The PDK used here is ASAP7 with modified .lib files: the timing, capacitance and power values were changed, while the .lef, .gds and wire RC files are unchanged. All results below are for the modified .lib, and differ from what the original PDK gives.

<file path="config.mk">
export PLATFORM = asap7
export DESIGN_NAME = grid_cursor_ctrl
export DESIGN_NICKNAME = d
export VERILOG_FILES = /design/src/rtl/grid_pkg.sv /design/src/rtl/btn_debounce.sv /design/src/rtl/grid_cursor_ctrl.sv
export SDC_FILE = /design/constraint.sdc
export NUM_CORES = 1
export LEC_CHECK = 0
export BUFFER_PORTS_ARGS = -buffer_cell BUFx4_ASAP7_75t_R
export CORE_UTILIZATION = 39
export CORNER = TC
export CTS_BUF_LIST = BUFx8_ASAP7_75t_R
export DETAILED_ROUTE_END_ITERATION = 8
export PLACE_DENSITY_LB_ADDON = 0.15
export SLEW_MARGIN = 0
export SYNTH_ARGS = -nofsm -noshare
export SYNTH_HDL_FRONTEND = slang
export SYNTH_HIERARCHICAL = 1
export SYNTH_MINIMUM_KEEP_SIZE = 0
export SYNTH_SLANG_ARGS = --single-unit
export TC_NLDM_LIB_FILES = /design/modified/asap7sc7p5t_AO_RVT_TT_nldm_211120.lib /design/modified/asap7sc7p5t_INVBUF_RVT_TT_nldm_220122.lib /design/modified/asap7sc7p5t_OA_RVT_TT_nldm_211120.lib /design/modified/asap7sc7p5t_SIMPLE_RVT_TT_nldm_211120.lib /design/modified/asap7sc7p5t_SEQ_RVT_TT_nldm_220123.lib
</file>
<file path="constraint.sdc">
# times in ps, capacitances in fF
create_clock -name clk -period 459 [get_ports clk]
set_input_delay 68.85 -clock clk [delete_from_list [all_inputs] [get_ports clk]]
set_output_delay 68.85 -clock clk [all_outputs]
set_load 10 [all_outputs]
</file>
<file path="src/rtl/grid_pkg.sv">
// Shared geometry defaults, button indices and index-width helpers for the grid cursor controller.
package grid_pkg;

   localparam int DEF_GRID_COLS  = 10;
   localparam int DEF_GRID_ROWS  = 10;
   localparam int DEF_CELL_W     = 64;
   localparam int DEF_CELL_H     = 48;
   localparam int DEF_GRID_LEFT  = 144;
   localparam int DEF_GRID_TOP   = 35;
   localparam int DEF_LINE_THICK = 1;

   localparam int NUM_BTN = 5;

   typedef enum logic [2:0] {BTN_L, BTN_R, BTN_U, BTN_D, BTN_C} btn_e;

   function automatic int idx_w(input int n);
      return (n > 1) ? $clog2(n) : 1;
   endfunction

   function automatic int row_w(input int rows);
      return idx_w(rows);
   endfunction

   function automatic int col_w(input int cols);
      return idx_w(cols);
   endfunction

endpackage

</file>
<file path="src/rtl/btn_debounce.sv">
// Single-button debouncer: DEB_DEPTH-sample history with hysteresis, plus a rising-edge flag
// that stays high from the tick the level rises until the next tick.
module btn_debounce #(
   parameter int DEB_DEPTH = 3
) (
   input  logic clk,
   input  logic rst_n,
   input  logic tick,
   input  logic raw,
   output logic level,
   output logic rise
);

   logic [DEB_DEPTH-1:0] hist_q, hist_d;
   logic                 level_q, level_d;
   logic                 prev_q;

   always_comb begin
      hist_d  = hist_q;
      level_d = level_q;
      if (tick) begin
         hist_d = DEB_DEPTH'({hist_q, raw});
         if (&hist_d) begin
            level_d = 1'b1;
         end else if (~|hist_d) begin
            level_d = 1'b0;
         end
      end
   end

   always_ff @(posedge clk) begin
      if (!rst_n) begin
         hist_q  <= '0;
         level_q <= 1'b0;
         prev_q  <= 1'b0;
      end else begin
         hist_q  <= hist_d;
         level_q <= level_d;
         if (tick) begin
            prev_q <= level_q;
         end
      end
   end

   assign level = level_q;
   assign rise  = level_q & ~prev_q;

endmodule

</file>
<file path="src/rtl/grid_cursor_ctrl.sv">
// Battleship cursor: debounced buttons move a cursor over the grid, fire hands the cell to game
// logic on valid/ready, and the cursor cell is flagged for the renderer. CURSOR_AUTOREPEAT_EN adds held-button repeat.
module grid_cursor_ctrl
   import grid_pkg::*;
#(
   parameter int GRID_COLS  = DEF_GRID_COLS,
   parameter int GRID_ROWS  = DEF_GRID_ROWS,
   parameter int CELL_W     = DEF_CELL_W,
   parameter int CELL_H     = DEF_CELL_H,
   parameter int GRID_LEFT  = DEF_GRID_LEFT,
   parameter int GRID_TOP   = DEF_GRID_TOP,
   parameter int LINE_THICK = DEF_LINE_THICK,
   parameter int SAMPLE_DIV = 65536,
   parameter int DEB_DEPTH  = 3,
   parameter int WRAP       = 0
`ifdef CURSOR_AUTOREPEAT_EN
   ,
   parameter int REPEAT_DELAY = 24,
   parameter int REPEAT_RATE  = 6
`endif
) (
   input  logic                           clk,
   input  logic                           rst_n,
   input  logic                           bright,
   input  logic [9:0]                     hCount,
   input  logic [9:0]                     vCount,
   input  logic                           btn_l,
   input  logic                           btn_r,
   input  logic                           btn_u,
   input  logic                           btn_d,
   input  logic                           btn_c,
   input  logic                           enable,
   input  logic                           sel_ready,
   output logic                           sel_valid,
   output logic [row_w(GRID_ROWS)-1:0]    sel_row,
   output logic [col_w(GRID_COLS)-1:0]    sel_col,
   output logic [row_w(GRID_ROWS)-1:0]    cursor_row,
   output logic [col_w(GRID_COLS)-1:0]    cursor_col,
   output logic                           in_cursor
);

   localparam int RW = row_w(GRID_ROWS);
   localparam int CW = col_w(GRID_COLS);
   localparam int SW = idx_w(SAMPLE_DIV);

   logic [SW-1:0]      smp_cnt_q, smp_cnt_d;
   logic               tick;
   logic [NUM_BTN-1:0] raw, level, rise, step;
   logic [RW-1:0]      row_q, row_d, sel_row_q, sel_row_d;
   logic [CW-1:0]      col_q, col_d, sel_col_q, sel_col_d;
   logic               sel_valid_q, sel_valid_d;
   logic [11:0]        x0, x1, y0, y1, hc, vc;

   assign tick      = (smp_cnt_q == '0);
   assign smp_cnt_d = (smp_cnt_q == SW'(SAMPLE_DIV - 1)) ? '0 : smp_cnt_q + 1'b1;

   assign raw = {btn_c, btn_d, btn_u, btn_r, btn_l};

   for (genvar i = 0; i < NUM_BTN; i++) begin : g_deb
      btn_debounce #(.DEB_DEPTH(DEB_DEPTH)) u_deb (
         .clk   (clk),
         .rst_n (rst_n),
         .tick  (tick),
         .raw   (raw[i]),
         .level (level[i]),
         .rise  (rise[i])
      );
   end

`ifdef CURSOR_AUTOREPEAT_EN
   localparam int HW = idx_w(REPEAT_DELAY + REPEAT_RATE + 1);

   logic [3:0][HW-1:0] hold_q, hold_d;
   logic [3:0]         rpt;

   // Once past the delay the count cycles over (DELAY, DELAY+RATE] so it never needs to saturate.
   always_comb begin
      hold_d = hold_q;
      rpt    = '0;
      for (int i = 0; i < 4; i++) begin
         rpt[i] = level[i] && ((hold_q[i] == HW'(REPEAT_DELAY)) ||
                               (hold_q[i] == HW'(REPEAT_DELAY + REPEAT_RATE)));
         if (tick) begin
            if (!level[i]) begin
               hold_d[i] = '0;
            end else if (hold_q[i] == HW'(REPEAT_DELAY + REPEAT_RATE)) begin
               hold_d[i] = HW'(REPEAT_DELAY + 1);
            end else begin
               hold_d[i] = hold_q[i] + 1'b1;
            end
         end
      end
   end

   always_ff @(posedge clk) begin
      if (!rst_n) begin
         hold_q <= '0;
      end else begin
         hold_q <= hold_d;
      end
   end

   assign step = (rise & level) | {1'b0, rpt};
`else
   assign step = rise & level;
`endif

   function automatic int axis_next(input int cur, input logic inc, input logic dec, input int top);
      int nxt;
      nxt = cur;
      if (inc && !dec) begin
         nxt = (cur == top) ? ((WRAP != 0) ? 0 : cur) : cur + 1;
      end else if (dec && !inc) begin
         nxt = (cur == 0) ? ((WRAP != 0) ? top : cur) : cur - 1;
      end
      return nxt;
   endfunction

   always_comb begin
      row_d       = row_q;
      col_d       = col_q;
      sel_row_d   = sel_row_q;
      sel_col_d   = sel_col_q;
      sel_valid_d = sel_valid_q;
      if (sel_valid_q && sel_ready) begin
         sel_valid_d = 1'b0;
      end
      if (tick && enable && !sel_valid_q) begin
         col_d = CW'(axis_next(int'(col_q), step[BTN_R], step[BTN_L], GRID_COLS - 1));
         row_d = RW'(axis_next(int'(row_q), step[BTN_D], step[BTN_U], GRID_ROWS - 1));
         if (step[BTN_C]) begin
            sel_valid_d = 1'b1;
            sel_row_d   = row_q;
            sel_col_d   = col_q;
         end
      end
   end

   always_ff @(posedge clk) begin
      if (!rst_n) begin
         smp_cnt_q   <= '0;
         row_q       <= '0;
         col_q       <= '0;
         sel_row_q   <= '0;
         sel_col_q   <= '0;
         sel_valid_q <= 1'b0;
      end else begin
         smp_cnt_q   <= smp_cnt_d;
         row_q       <= row_d;
         col_q       <= col_d;
         sel_row_q   <= sel_row_d;
         sel_col_q   <= sel_col_d;
         sel_valid_q <= sel_valid_d;
      end
   end

   // Cursor rectangle sits inside the grid lines of its cell.
   always_comb begin
      x0 = 12'(GRID_LEFT) + 12'(col_q) * 12'(CELL_W) + 12'(LINE_THICK);
      y0 = 12'(GRID_TOP) + 12'(row_q) * 12'(CELL_H) + 12'(LINE_THICK);
      x1 = x0 + 12'(CELL_W - 2 * LINE_THICK);
      y1 = y0 + 12'(CELL_H - 2 * LINE_THICK);
      hc = {2'b00, hCount};
      vc = {2'b00, vCount};
   end

   assign in_cursor  = bright && (hc >= x0) && (hc < x1) && (vc >= y0) && (vc < y1);
   assign sel_valid  = sel_valid_q;
   assign sel_row    = sel_row_q;
   assign sel_col    = sel_col_q;
   assign cursor_row = row_q;
   assign cursor_col = col_q;

endmodule
</file>
<file path="asap7_excerpts/config.mk">
# Some lines of asap7/config.mk
# A value set with ?= is a default, which the design's own settings replace.
export DONT_USE_CELLS          = *x1p*_ASAP7* *xp*_ASAP7*
export DONT_USE_CELLS          += SDF* ICG*
export MIN_ROUTING_LAYER       ?= M2
export MIN_CLK_ROUTING_LAYER   ?= M4
export MAX_ROUTING_LAYER       ?= M7
</file>
<file path="asap7_excerpts/tech.lef">
# Some lines of asap7/lef/asap7_tech_1x_201209.lef
LAYER M2
  TYPE ROUTING ;
  DIRECTION HORIZONTAL ;
  WIDTH 0.018 ;
  PITCH 0.045 0.036 ;
END M2
LAYER M3
  TYPE ROUTING ;
  DIRECTION VERTICAL ;
  PITCH 0.036 ;
  WIDTH 0.018 ;
END M3
LAYER M4
  TYPE ROUTING ;
  DIRECTION HORIZONTAL ;
  PITCH 0.048 ;
  WIDTH 0.024 ;
END M4
LAYER M5
  TYPE ROUTING ;
  DIRECTION VERTICAL ;
  PITCH 0.048 ;
  WIDTH 0.024 ;
END M5
LAYER M6
  TYPE ROUTING ;
  DIRECTION HORIZONTAL ;
  PITCH 0.064 ;
  WIDTH 0.032 ;
END M6
LAYER M7
  TYPE ROUTING ;
  DIRECTION VERTICAL ;
  PITCH 0.064 ;
  WIDTH 0.032 ;
  TYPE ROUTING ;
  DIRECTION VERTICAL ;
END M7
# Some lines of asap7/lef/asap7sc7p5t_28_R_1x_220121a.lef
SITE asap7sc7p5t
  CLASS CORE ;
  SIZE 0.054 BY 0.270 ;
END asap7sc7p5t
</file>
<file path="asap7_excerpts/setRC.tcl">
# Some lines of asap7/setRC.tcl
# Resistance in kohm and capacitance in fF, per um of wire. Final timing uses extracted values instead.
set_layer_rc -layer M2 -resistance 4.62311E-02 -capacitance 1.84542E-01
set_layer_rc -layer M3 -resistance 3.63251E-02 -capacitance 1.53955E-01
set_layer_rc -layer M4 -resistance 2.03083E-02 -capacitance 1.89434E-01
set_layer_rc -layer M5 -resistance 1.93005E-02 -capacitance 1.71593E-01
set_layer_rc -layer M6 -resistance 1.18619E-02 -capacitance 1.76146E-01
set_layer_rc -layer M7 -resistance 1.25311E-02 -capacitance 1.47030E-01
set_wire_rc -signal -resistance 3.23151E-02 -capacitance 1.73323E-01
set_wire_rc -clock -resistance 5.13971E-02 -capacitance 1.44549E-01
</file>
<file path="asap7_excerpts/modified/cells.lib">
/* modified .lib: these are not the original PDK's values */
/* Excerpt of the modified library that the flow read. Cells: for some kinds of gate, the type with
   the most instances after synthesis. It also covers part of the worst setup path after synthesis.
   Some of that path's arcs have their delay table, with only the index points near the path's slews
   and loads. Of an arc's conditions, only those that set its delay on the path are kept. Further
   tables are examples, with their first few index points only. All files have the units and
   conditions of the first. Everything else is left out. */
/* /design/modified/asap7sc7p5t_AO_RVT_TT_nldm_211120.lib (modified) */
library (asap7sc7p5t_AO_RVT_TT_nldm_211120) {
  delay_model : table_lookup;
  capacitive_load_unit (1,ff);
  leakage_power_unit : "1pW";
  time_unit : "1ps";
  voltage_unit : "1V";
  input_threshold_pct_fall : 50;
  input_threshold_pct_rise : 50;
  nom_voltage : 0.7;
  output_threshold_pct_fall : 50;
  output_threshold_pct_rise : 50;
  slew_lower_threshold_pct_fall : 10;
  slew_lower_threshold_pct_rise : 10;
  slew_upper_threshold_pct_fall : 90;
  slew_upper_threshold_pct_rise : 90;
  lu_table_template (delay_template_7x7_x1) {
    variable_1 : input_net_transition;
    variable_2 : total_output_net_capacitance;
  }
  cell (AO21x1_ASAP7_75t_R) {
    area : 0.08748;
    leakage_power () {
      value : 174.72;
    }
    pin (Y) {
      direction : output;
      function : "(A1 * A2) + (B)";
      max_capacitance : 46.08;
    }
    pin (A1) {
      direction : input;
      capacitance : 0.639429;
    }
    pin (A2) {
      direction : input;
      capacitance : 0.655523;
    }
    pin (B) {
      direction : input;
      capacitance : 0.656348;
    }
  }
  cell (AO221x1_ASAP7_75t_R) {
    area : 0.1458;
    pin (Y) {
      direction : output;
      function : "(A1 * A2) + (B1 * B2) + (C)";
      max_capacitance : 46.08;
      timing () {
        related_pin : "B2";
        timing_sense : positive_unate;
        timing_type : combinational;
        when : "(A1 * !A2 * B1 * !C)";
        cell_rise (delay_template_7x7_x1) {
          index_1 ("10, 20, 40");
          index_2 ("0.72, 1.44");
          values ( \
            "32.2019, 37.2205", \
            "35.1688, 40.1676", \
            "40.4324, 45.5449" \
          );
        }
      }
    }
    pin (A1) {
      direction : input;
      capacitance : 0.542696;
    }
    pin (A2) {
      direction : input;
      capacitance : 0.503247;
    }
    pin (B1) {
      direction : input;
      capacitance : 0.595511;
    }
    pin (B2) {
      direction : input;
      capacitance : 0.557697;
    }
    pin (C) {
      direction : input;
      capacitance : 0.553907;
    }
  }
}
/* /design/modified/asap7sc7p5t_INVBUF_RVT_TT_nldm_220122.lib (modified) */
library (asap7sc7p5t_INVBUF_RVT_TT_nldm_211120) {
  lu_table_template (delay_template_7x7_x1) {
    variable_1 : input_net_transition;
    variable_2 : total_output_net_capacitance;
  }
  cell (BUFx2_ASAP7_75t_R) {
    area : 0.0729;
    leakage_power () {
      value : 136.426;
    }
    pin (Y) {
      direction : output;
      function : "A";
      max_capacitance : 92.16;
      timing () {
        related_pin : "A";
        timing_sense : positive_unate;
        timing_type : combinational;
        cell_fall (delay_template_7x7_x1) {
          index_1 ("20, 40, 80");
          index_2 ("5.76, 11.52");
          values ( \
            "41.6202, 54.3351", \
            "50.3174, 62.9504", \
            "62.531, 75.3004" \
          );
        }
      }
    }
    pin (A) {
      direction : input;
      capacitance : 0.432766;
    }
  }
  cell (INVx1_ASAP7_75t_R) {
    area : 0.04374;
    leakage_power () {
      value : 63.9485;
    }
    pin (Y) {
      direction : output;
      function : "!A";
      max_capacitance : 46.08;
      timing () {
        related_pin : "A";
        timing_sense : negative_unate;
        timing_type : combinational;
        cell_rise (delay_template_7x7_x1) {
          index_1 ("10, 20, 40, 80");
          index_2 ("11.52, 23.04");
          values ( \
            "64.3019, 120.968", \
            "68.8023, 125.632", \
            "78.1412, 134.748", \
            "97.4415, 153.787" \
          );
        }
      }
    }
    pin (A) {
      direction : input;
      capacitance : 0.669522;
    }
  }
}
/* /design/modified/asap7sc7p5t_OA_RVT_TT_nldm_211120.lib (modified) */
library (asap7sc7p5t_OA_RVT_TT_nldm_211120) {
  lu_table_template (delay_template_7x7_x1) {
    variable_1 : input_net_transition;
    variable_2 : total_output_net_capacitance;
  }
  power_lut_template (power_template_7x7_x1) {
    variable_1 : input_transition_time;
    variable_2 : total_output_net_capacitance;
  }
  cell (OA211x2_ASAP7_75t_R) {
    area : 0.11664;
    leakage_power () {
      value : 147.355;
    }
    pin (Y) {
      direction : output;
      function : "(A1 * B * C) + (A2 * B * C)";
      max_capacitance : 92.16;
      timing () {
        related_pin : "A2";
        timing_sense : positive_unate;
        timing_type : combinational;
        cell_rise (delay_template_7x7_x1) {
          index_1 ("20, 40, 80");
          index_2 ("1.44, 2.88");
          values ( \
            "52.7835, 60.1207", \
            "62.6704, 69.9093", \
            "76.3372, 83.8147" \
          );
        }
      }
      internal_power () {
        related_pin : "C";
        when : "(!A1 * A2 * B)";
        rise_power (power_template_7x7_x1) {
          index_1 ("5, 10");
          index_2 ("1.44, 2.88");
          values ( \
            "0.138663, 0.143217", \
            "0.13721, 0.141868" \
          );
        }
      }
    }
    pin (A1) {
      direction : input;
      capacitance : 0.605234;
    }
    pin (A2) {
      direction : input;
      capacitance : 0.640966;
    }
    pin (B) {
      direction : input;
      capacitance : 0.488327;
    }
    pin (C) {
      direction : input;
      capacitance : 0.501523;
    }
  }
}
/* /design/modified/asap7sc7p5t_SIMPLE_RVT_TT_nldm_211120.lib (modified) */
library (asap7sc7p5t_SIMPLE_RVT_TT_nldm_211120) {
  lu_table_template (delay_template_7x7_x1) {
    variable_1 : input_net_transition;
    variable_2 : total_output_net_capacitance;
  }
  power_lut_template (power_template_7x7_x1) {
    variable_1 : input_transition_time;
    variable_2 : total_output_net_capacitance;
  }
  cell (AND3x1_ASAP7_75t_R) {
    area : 0.08748;
    leakage_power () {
      value : 165.246;
    }
    pin (Y) {
      direction : output;
      function : "(A * B * C)";
      max_capacitance : 46.08;
      timing () {
        related_pin : "B";
        timing_sense : positive_unate;
        timing_type : combinational;
        cell_rise (delay_template_7x7_x1) {
          index_1 ("5, 10, 20, 40");
          index_2 ("5.76, 11.52");
          values ( \
            "49.4802, 74.6287", \
            "50.7304, 75.8812", \
            "53.1715, 78.332", \
            "57.781, 82.9518" \
          );
        }
      }
    }
    pin (A) {
      direction : input;
      capacitance : 0.654628;
    }
    pin (B) {
      direction : input;
      capacitance : 0.613847;
    }
    pin (C) {
      direction : input;
      capacitance : 0.613042;
    }
  }
  cell (MAJx2_ASAP7_75t_R) {
    area : 0.13122;
    leakage_power () {
      value : 157.313;
    }
    pin (Y) {
      direction : output;
      function : "(A * B) + (A * C) + (B * C)";
      max_capacitance : 92.16;
      timing () {
        related_pin : "C";
        timing_sense : positive_unate;
        timing_type : combinational;
        when : "(A * !B)";
        cell_rise (delay_template_7x7_x1) {
          index_1 ("20, 40");
          index_2 ("1.44, 2.88");
          values ( \
            "26.8897, 30.6036", \
            "31.1481, 34.9184" \
          );
        }
      }
    }
    pin (A) {
      direction : input;
      capacitance : 0.615547;
    }
    pin (B) {
      direction : input;
      capacitance : 1.16154;
    }
    pin (C) {
      direction : input;
      capacitance : 0.98778;
    }
  }
  cell (NAND2x1_ASAP7_75t_R) {
    area : 0.08748;
    leakage_power () {
      value : 124.993;
    }
    pin (Y) {
      direction : output;
      function : "(!A) + (!B)";
      max_capacitance : 46.08;
      timing () {
        related_pin : "A";
        timing_sense : negative_unate;
        timing_type : combinational;
        cell_rise (delay_template_7x7_x1) {
          index_1 ("5, 10");
          index_2 ("0.72, 1.44");
          values ( \
            "10.4809, 13.4747", \
            "12.2134, 15.3055" \
          );
        }
      }
      internal_power () {
        related_pin : "B";
        rise_power (power_template_7x7_x1) {
          index_1 ("5, 10, 20");
          index_2 ("0.72, 1.44, 2.88");
          values ( \
            "0.219101, 0.227817, 0.234876", \
            "0.210482, 0.21731, 0.225209", \
            "0.201955, 0.20715, 0.215021" \
          );
        }
      }
    }
    pin (A) {
      direction : input;
      capacitance : 1.00999;
    }
    pin (B) {
      direction : input;
      capacitance : 1.01014;
    }
  }
  cell (NOR2x1_ASAP7_75t_R) {
    area : 0.08748;
    leakage_power () {
      value : 94.3722;
    }
    pin (Y) {
      direction : output;
      function : "(!A * !B)";
      max_capacitance : 46.08;
      timing () {
        related_pin : "A";
        timing_sense : negative_unate;
        timing_type : combinational;
        cell_rise (delay_template_7x7_x1) {
          index_1 ("5, 10, 20");
          index_2 ("0.72, 1.44, 2.88");
          values ( \
            "12.5348, 16.324, 23.7889", \
            "14.5655, 18.3847, 25.8884", \
            "17.7898, 22.0395, 29.5834" \
          );
        }
      }
    }
    pin (A) {
      direction : input;
      capacitance : 0.911238;
    }
    pin (B) {
      direction : input;
      capacitance : 0.925634;
    }
  }
  cell (OR3x1_ASAP7_75t_R) {
    area : 0.08748;
    leakage_power () {
      value : 91.8714;
    }
    pin (Y) {
      direction : output;
      function : "(A) + (B) + (C)";
      max_capacitance : 46.08;
      timing () {
        related_pin : "A";
        timing_sense : positive_unate;
        timing_type : combinational;
        cell_rise (delay_template_7x7_x1) {
          index_1 ("5, 10");
          index_2 ("0.72, 1.44");
          values ( \
            "15.4335, 18.9834", \
            "17.3773, 20.9205" \
          );
        }
      }
    }
    pin (A) {
      direction : input;
      capacitance : 0.544188;
    }
    pin (B) {
      direction : input;
      capacitance : 0.508817;
    }
    pin (C) {
      direction : input;
      capacitance : 0.50908;
    }
  }
  cell (XNOR2x2_ASAP7_75t_R) {
    area : 0.16038;
    leakage_power () {
      value : 255.46;
    }
    pin (Y) {
      direction : output;
      function : "(A * B) + (!A * !B)";
      max_capacitance : 92.16;
      timing () {
        related_pin : "A";
        timing_sense : positive_unate;
        timing_type : combinational;
        when : "B";
        cell_rise (delay_template_7x7_x1) {
          index_1 ("5, 10, 20");
          index_2 ("1.44, 2.88");
          values ( \
            "30.8349, 36.0387", \
            "32.4606, 37.6638", \
            "35.6262, 40.8121" \
          );
        }
      }
    }
    pin (A) {
      direction : input;
      capacitance : 0.778124;
    }
    pin (B) {
      direction : input;
      capacitance : 0.752278;
    }
  }
}
/* /design/modified/asap7sc7p5t_SEQ_RVT_TT_nldm_220123.lib (modified) */
library (asap7sc7p5t_SEQ_RVT_TT_nldm_220123) {
  lu_table_template (delay_template_7x7) {
    variable_1 : input_net_transition;
    variable_2 : total_output_net_capacitance;
  }
  power_lut_template (passive_power_template_7x1) {
    variable_1 : input_transition_time;
  }
  cell (DFFHQNx1_ASAP7_75t_R) {
    area : 0.2916;
    leakage_power () {
      value : 222.845;
    }
    pin (QN) {
      direction : output;
      function : "IQN";
      max_capacitance : 46.08;
      timing () {
        related_pin : "CLK";
        timing_sense : non_unate;
        timing_type : rising_edge;
        cell_fall (delay_template_7x7) {
          index_1 ("5, 10, 20");
          index_2 ("1.44, 2.88");
          values ( \
            "57.7172, 67.1972", \
            "59.6978, 69.1787", \
            "63.4289, 72.9079" \
          );
        }
      }
    }
    pin (CLK) {
      direction : input;
      capacitance : 0.550694;
      internal_power () {
        when : "(!D * !QN)";
        fall_power (passive_power_template_7x1) {
          index_1 ("5, 10, 20");
          values ( \
            "0.52793, 0.524773, 0.519346" \
          );
        }
      }
    }
    pin (D) {
      direction : input;
      capacitance : 0.648234;
    }
    ff (IQN,IQNN) {
      clocked_on : "CLK";
      next_state : "!D";
    }
  }
}
</file>
# results with the modified .lib
### The excerpt's cells in the synthesized netlist

Cells by type:

| cell | count | area of all instances (um^2) |
|---|---|---|
| DFFHQNx1 | 53 | 15.455 |
| NAND2x1 | 42 | 3.674 |
| INVx1 | 39 | 1.706 |
| OA211x2 | 37 | 4.316 |
| OR3x1 | 27 | 2.362 |
| AND3x1 | 24 | 2.100 |
| BUFx2 | 21 | 1.531 |
| AO21x1 | 13 | 1.137 |
| XNOR2x2 | 8 | 1.283 |
| MAJx2 | 8 | 1.050 |
| AO221x1 | 4 | 0.583 |
| NOR2x1 | 3 | 0.262 |
| other types (19) | 92 | 10.483 |
| all cells | 371 | 45.942 |

### Slew, load and delay along the worst setup path after synthesis

Ideal clock, no wire load.

| start of the path | value |
|---|---|
| path type | register -> output |
| launch clock arrival | 0.0 ps |

Arcs:

| cell | timing arc | edge in and out | input slew (ps) | fanout | load capacitance (fF) | arc delay (ps) |
|---|---|---|---|---|---|---|
| DFFHQNx1 | CLK -> QN | rise -> fall | 0.0 | 2 | 2.31 | 61.5 |
| BUFx2 | A -> Y | fall -> fall | 35.4 | 10 | 6.45 | 49.8 |
| INVx1 | A -> Y | fall -> rise | 34.2 | 7 | 13.92 | 87.3 |
| OA22x2 | A1 -> Y | rise -> rise | 155.0 | 1 | 0.64 | 86.3 |
| OA211x2 | A2 -> Y | rise -> rise | 23.0 | 1 | 0.99 | 51.9 |
| MAJx2 | C -> Y | rise -> rise | 29.7 | 1 | 0.65 | 26.9 |
| AO21x1 | B -> Y | rise -> rise | 9.4 | 1 | 0.56 | 19.6 |
| AO221x1 | B2 -> Y | rise -> rise | 13.1 | 1 | 0.61 | 32.4 |
| AND3x1 | B -> Y | rise -> rise | 18.0 | 1 | 10.00 | 71.2 |

| end of the path | value |
|---|---|
| data arrival time | 486.9 ps |
| required time | 390.1 ps |
| slack | -96.8 ps |

# results with the modified .lib
==> run_results.csv <==
group,metric,value,unit
status,outcome,"finished, violations left",
status,violations,"negative setup slack",
synth,synth_cell_type_count,31,
cells_and_area,nNetsFinal,465,
worst_setup_path,crit_path_start_kind,"flip-flop",
clock_tree,clk_pin_slew,25,ps
flow_run,drv_cap,0,
synth,syn-mean-instance-area,0.1238,um2
pwr,vdd_drop_max,0.001951,V
worst_setup_path,cp_max_fo,3,
pwr,pwr-share-comb,16.5,%
clock_tree,cts.sinks,53,
clock_tree,root_buffer,"BUFx8",
cells_and_area,syn_to_final_growth,20.41,%
place,placed_area,53.68,um2
routing,drc_errors,0,
timing,finalMaxSlewViolations,0,
timing,rsz0062_at_grt,"yes",
clock_tree,clockBufferDepth,2,
routing,wl,798,um
clock_tree,cts_hold_buf,0,
synth,synthDominantCellAreaShare,33.64,%
floorplan,die_y,12.85,um
synth,yosys_warnings,37,
floorplan,start_util,40.40,%
synth,synth_area,45.94,um2
global_routing,grt_overflow,0,
pwr,intPower,177.9,uW
worst_setup_path,crit_path_end_kind,"output pin",
synth,synth_area_leaders,"DFFHQNx1 (34%), OA211x2 (9.4%), NAND2x1 (8.0%)",
routing,drt-pass1-iter-count,3,
cells_and_area,fill_cells,635,
global_routing,grt_pass1_vias,3103,
synth,syn_inst,371,
timing,slew_headroom,42.37,%
cells_and_area,antenna_cells,0,
routing,wl_m2,379,um
timing,tightest_slew,184.4,ps
cells_and_area,design_area,55.32,um2
cells_and_area,drive_gt1_share,46.76,%
floorplan,io-pin-count,48,
place,port_buffers,46,
pwr,leakage,0.06361,uW
global_routing,grt_max_degree,46,
pwr,power_frac_seq,53.6,%
timing,final-setup-viol-count,1,
timing,period_needed,503.6,ps
pwr,swShare,29.89,%
routing,wl_m4,53,um
clock_tree,cts_buffers,5,
global_routing,grt_pass1_wl,1366,um
synth,ys_ff_latch,53,
routing,routedWlPerCell,1.565,um
routing,drtIter0Drc,53,
clock_tree,clkLatencyLatePin,66,ps
routing,vias,3274,
synth,yosys.area.top_type,"DFFHQNx1",
timing,whs,50.01,ps
worst_setup_path,path_class,"reg2out",
floorplan,core,113.7,um2
timing,fin_skew,4.001,ps
clock_tree,cts_tree,"done",
worst_setup_path,required,390,ps
timing,post-route-period-util,109.7,%
floorplan,rows,39,
timing,fin_setup_tns,-44.63,ps
floorplan,dieArea,165.2,um2
floorplan,die_w,12.85,um
routing,dr_wl_m3,351,um
synth,ys_seq_area_share,33.64,%
synth,synth_nets,405,
clock_tree,htree_levels,2,
min_path,hold_path.class,"in2reg",
worst_setup_path,arrival,435,ps
timing,report.final.hold_viol_count,0,
timing,fmax,1986,MHz
pwr,clkPwrFrac,29.9,%
routing,ant_nets,0,
place,place_hpwl,603.5,um
timing,timing.final.ws_setup,-44.63,ps
routing,viasPerCell,6.420,
pwr,power_density,4588,nW/um2
pwr,p_sw,75.85,uW
place,routabilityCongestion,0.4974,
global_routing,track_usage,6.100,%
==> cell usage after synthesis <==
library cell,count
OA222x2,1
INVx4,5
OA21x2,18
NOR2x1,3
BUFx2,21
XNOR2x2,8
AND2x2,16
AOI211x1,1
BUFx3,1
FAx1,4
MAJx2,8
OR5x1,2
OR3x1,27
AOI221x1,2
AO221x1,4
OAI21x1,6
OA22x2,1
AOI21x1,2
OR4x1,2
NAND3x1,2
XOR2x2,6
INVx1,39
AND4x1,8
OR2x2,11
AND3x1,24
AO32x1,3
OA211x2,37
NAND2x1,42
OA31x2,1
DFFHQNx1,53
AO21x1,13
==> through the flow <==
step	instances	util, %	power, uW	setup slack, ps
finish	510	48.64	253.8	-44.63
global route	510	48.64	263.0	-55.45
CTS	507	48.41	257.0	-46.37
detailed placement	498	47.21	183.5	-36.86
global placement	498	47.21	183.1	-35.58
floorplan	371	-	172.7	-3.037
==> layer usage <==
layer / GRT usage (%) / share of wire (%) / vias to the layer above
M2: 15.48 / 47 / 1763
M5: 1.347 / 1.8 / 0
M1: - / - / 1395
M7: 0 / 0 / -
M6: 0 / 0 / 0
M4: 2.054 / 6.6 / 16
M3: 11.04 / 44 / 100
==> cells by family (layout without fill, tap and decap cells) <==
logic type	after synthesis	in the layout	share of synthesized area, %
AO/OA/AOI/OAI	89	89	22.37
AND/OR/NAND/NOR	137	137	26.85
XOR/XNOR	14	14	4.887
buffers and inverters	66	127	8.188
flip-flops	53	53	33.64
adder cells (fa/ha/maj)	12	12	4.062
==> critical path, cell delays in order, from the launching register on <==
cell	delay [ps]
DFFHQNx1	81
OR2x2	41
AO21x1	30
OA211x2	66
MAJx2	30
AO21x1	30
AO221x1	40
AND3x2	22
BUFx6f	29
==> final cells by class <==
class	count	area [um2]	area share, %
Multi-Input combinational cell	252	26.75	48.37
Clock inverter	3	0.2187	0.3954
Inverter	44	2.274	4.112
Tap cell	78	2.274	4.112
Clock buffer	5	0.8748	1.581
Timing Repair Buffer	75	7.450	13.47
Sequential cell	53	15.47	27.97
==> sequential cells by signal, summed over array words and instances, names as in the netlist <==
| signal | cells |
|---|---|
| smp_cnt_q | 16 |
| g_deb.u_deb/hist_q | 10 |
| g_deb.u_deb/level | 5 |
| g_deb.u_deb/prev_q | 5 |
| cursor_col | 4 |
| cursor_row | 4 |
| sel_col | 4 |
| sel_row | 4 |
| sel_valid | 1 |
==> power groups by stage <==
stage                     combinational, uW  sequential [uW]  clock, uW
after global routing                   44.4              136       82.1
after CTS                              42.2              136       78.7
after detailed placement               42.0              142          0
after global placement                 41.6              141          0
after floorplan                        31.2              142          0
final                                  42.0              136       75.8
==> worst paths after layout <==
check | start | to | slack [ps] | cells past startpoint
max | cursor_row[0] | in_cursor | -45 | 8
min reg2reg | smp_cnt_q[11] | smp_cnt_q[11] | 78 | 2
max reg2reg | smp_cnt_q[3] | smp_cnt_q[1] | 29 | 7
min | sel_ready | sel_valid | 50 | 3
==> timing repair <==
action / 4_1_cts / 5_1_grt
cloned: 0 / 0
endpoints found under the setup margin: 1 / 1
endpoints found under the hold margin: 0 / 0
setup buffers: 1 / 3
gates resized for setup: 6 / 0
pin swaps: 5 / 0
==> cells in the final DEF (no fill, tap or decap), drive strengths merged, types with 3 or more instances in the layout <==
master  count
DFFHQN     53
FA          4
OR2        11
AND4        8
NOR2        3
INV        47
AO32        3
AO21       13
XNOR2       8
AND3       24
OA21       18
XOR2        6
OR3        27
OA211      37
NAND2      42
MAJ         8
OAI21       6
BUF        80
AND2       16
AO221       4
No activity file was read; power rests on OpenSTA's default activity.
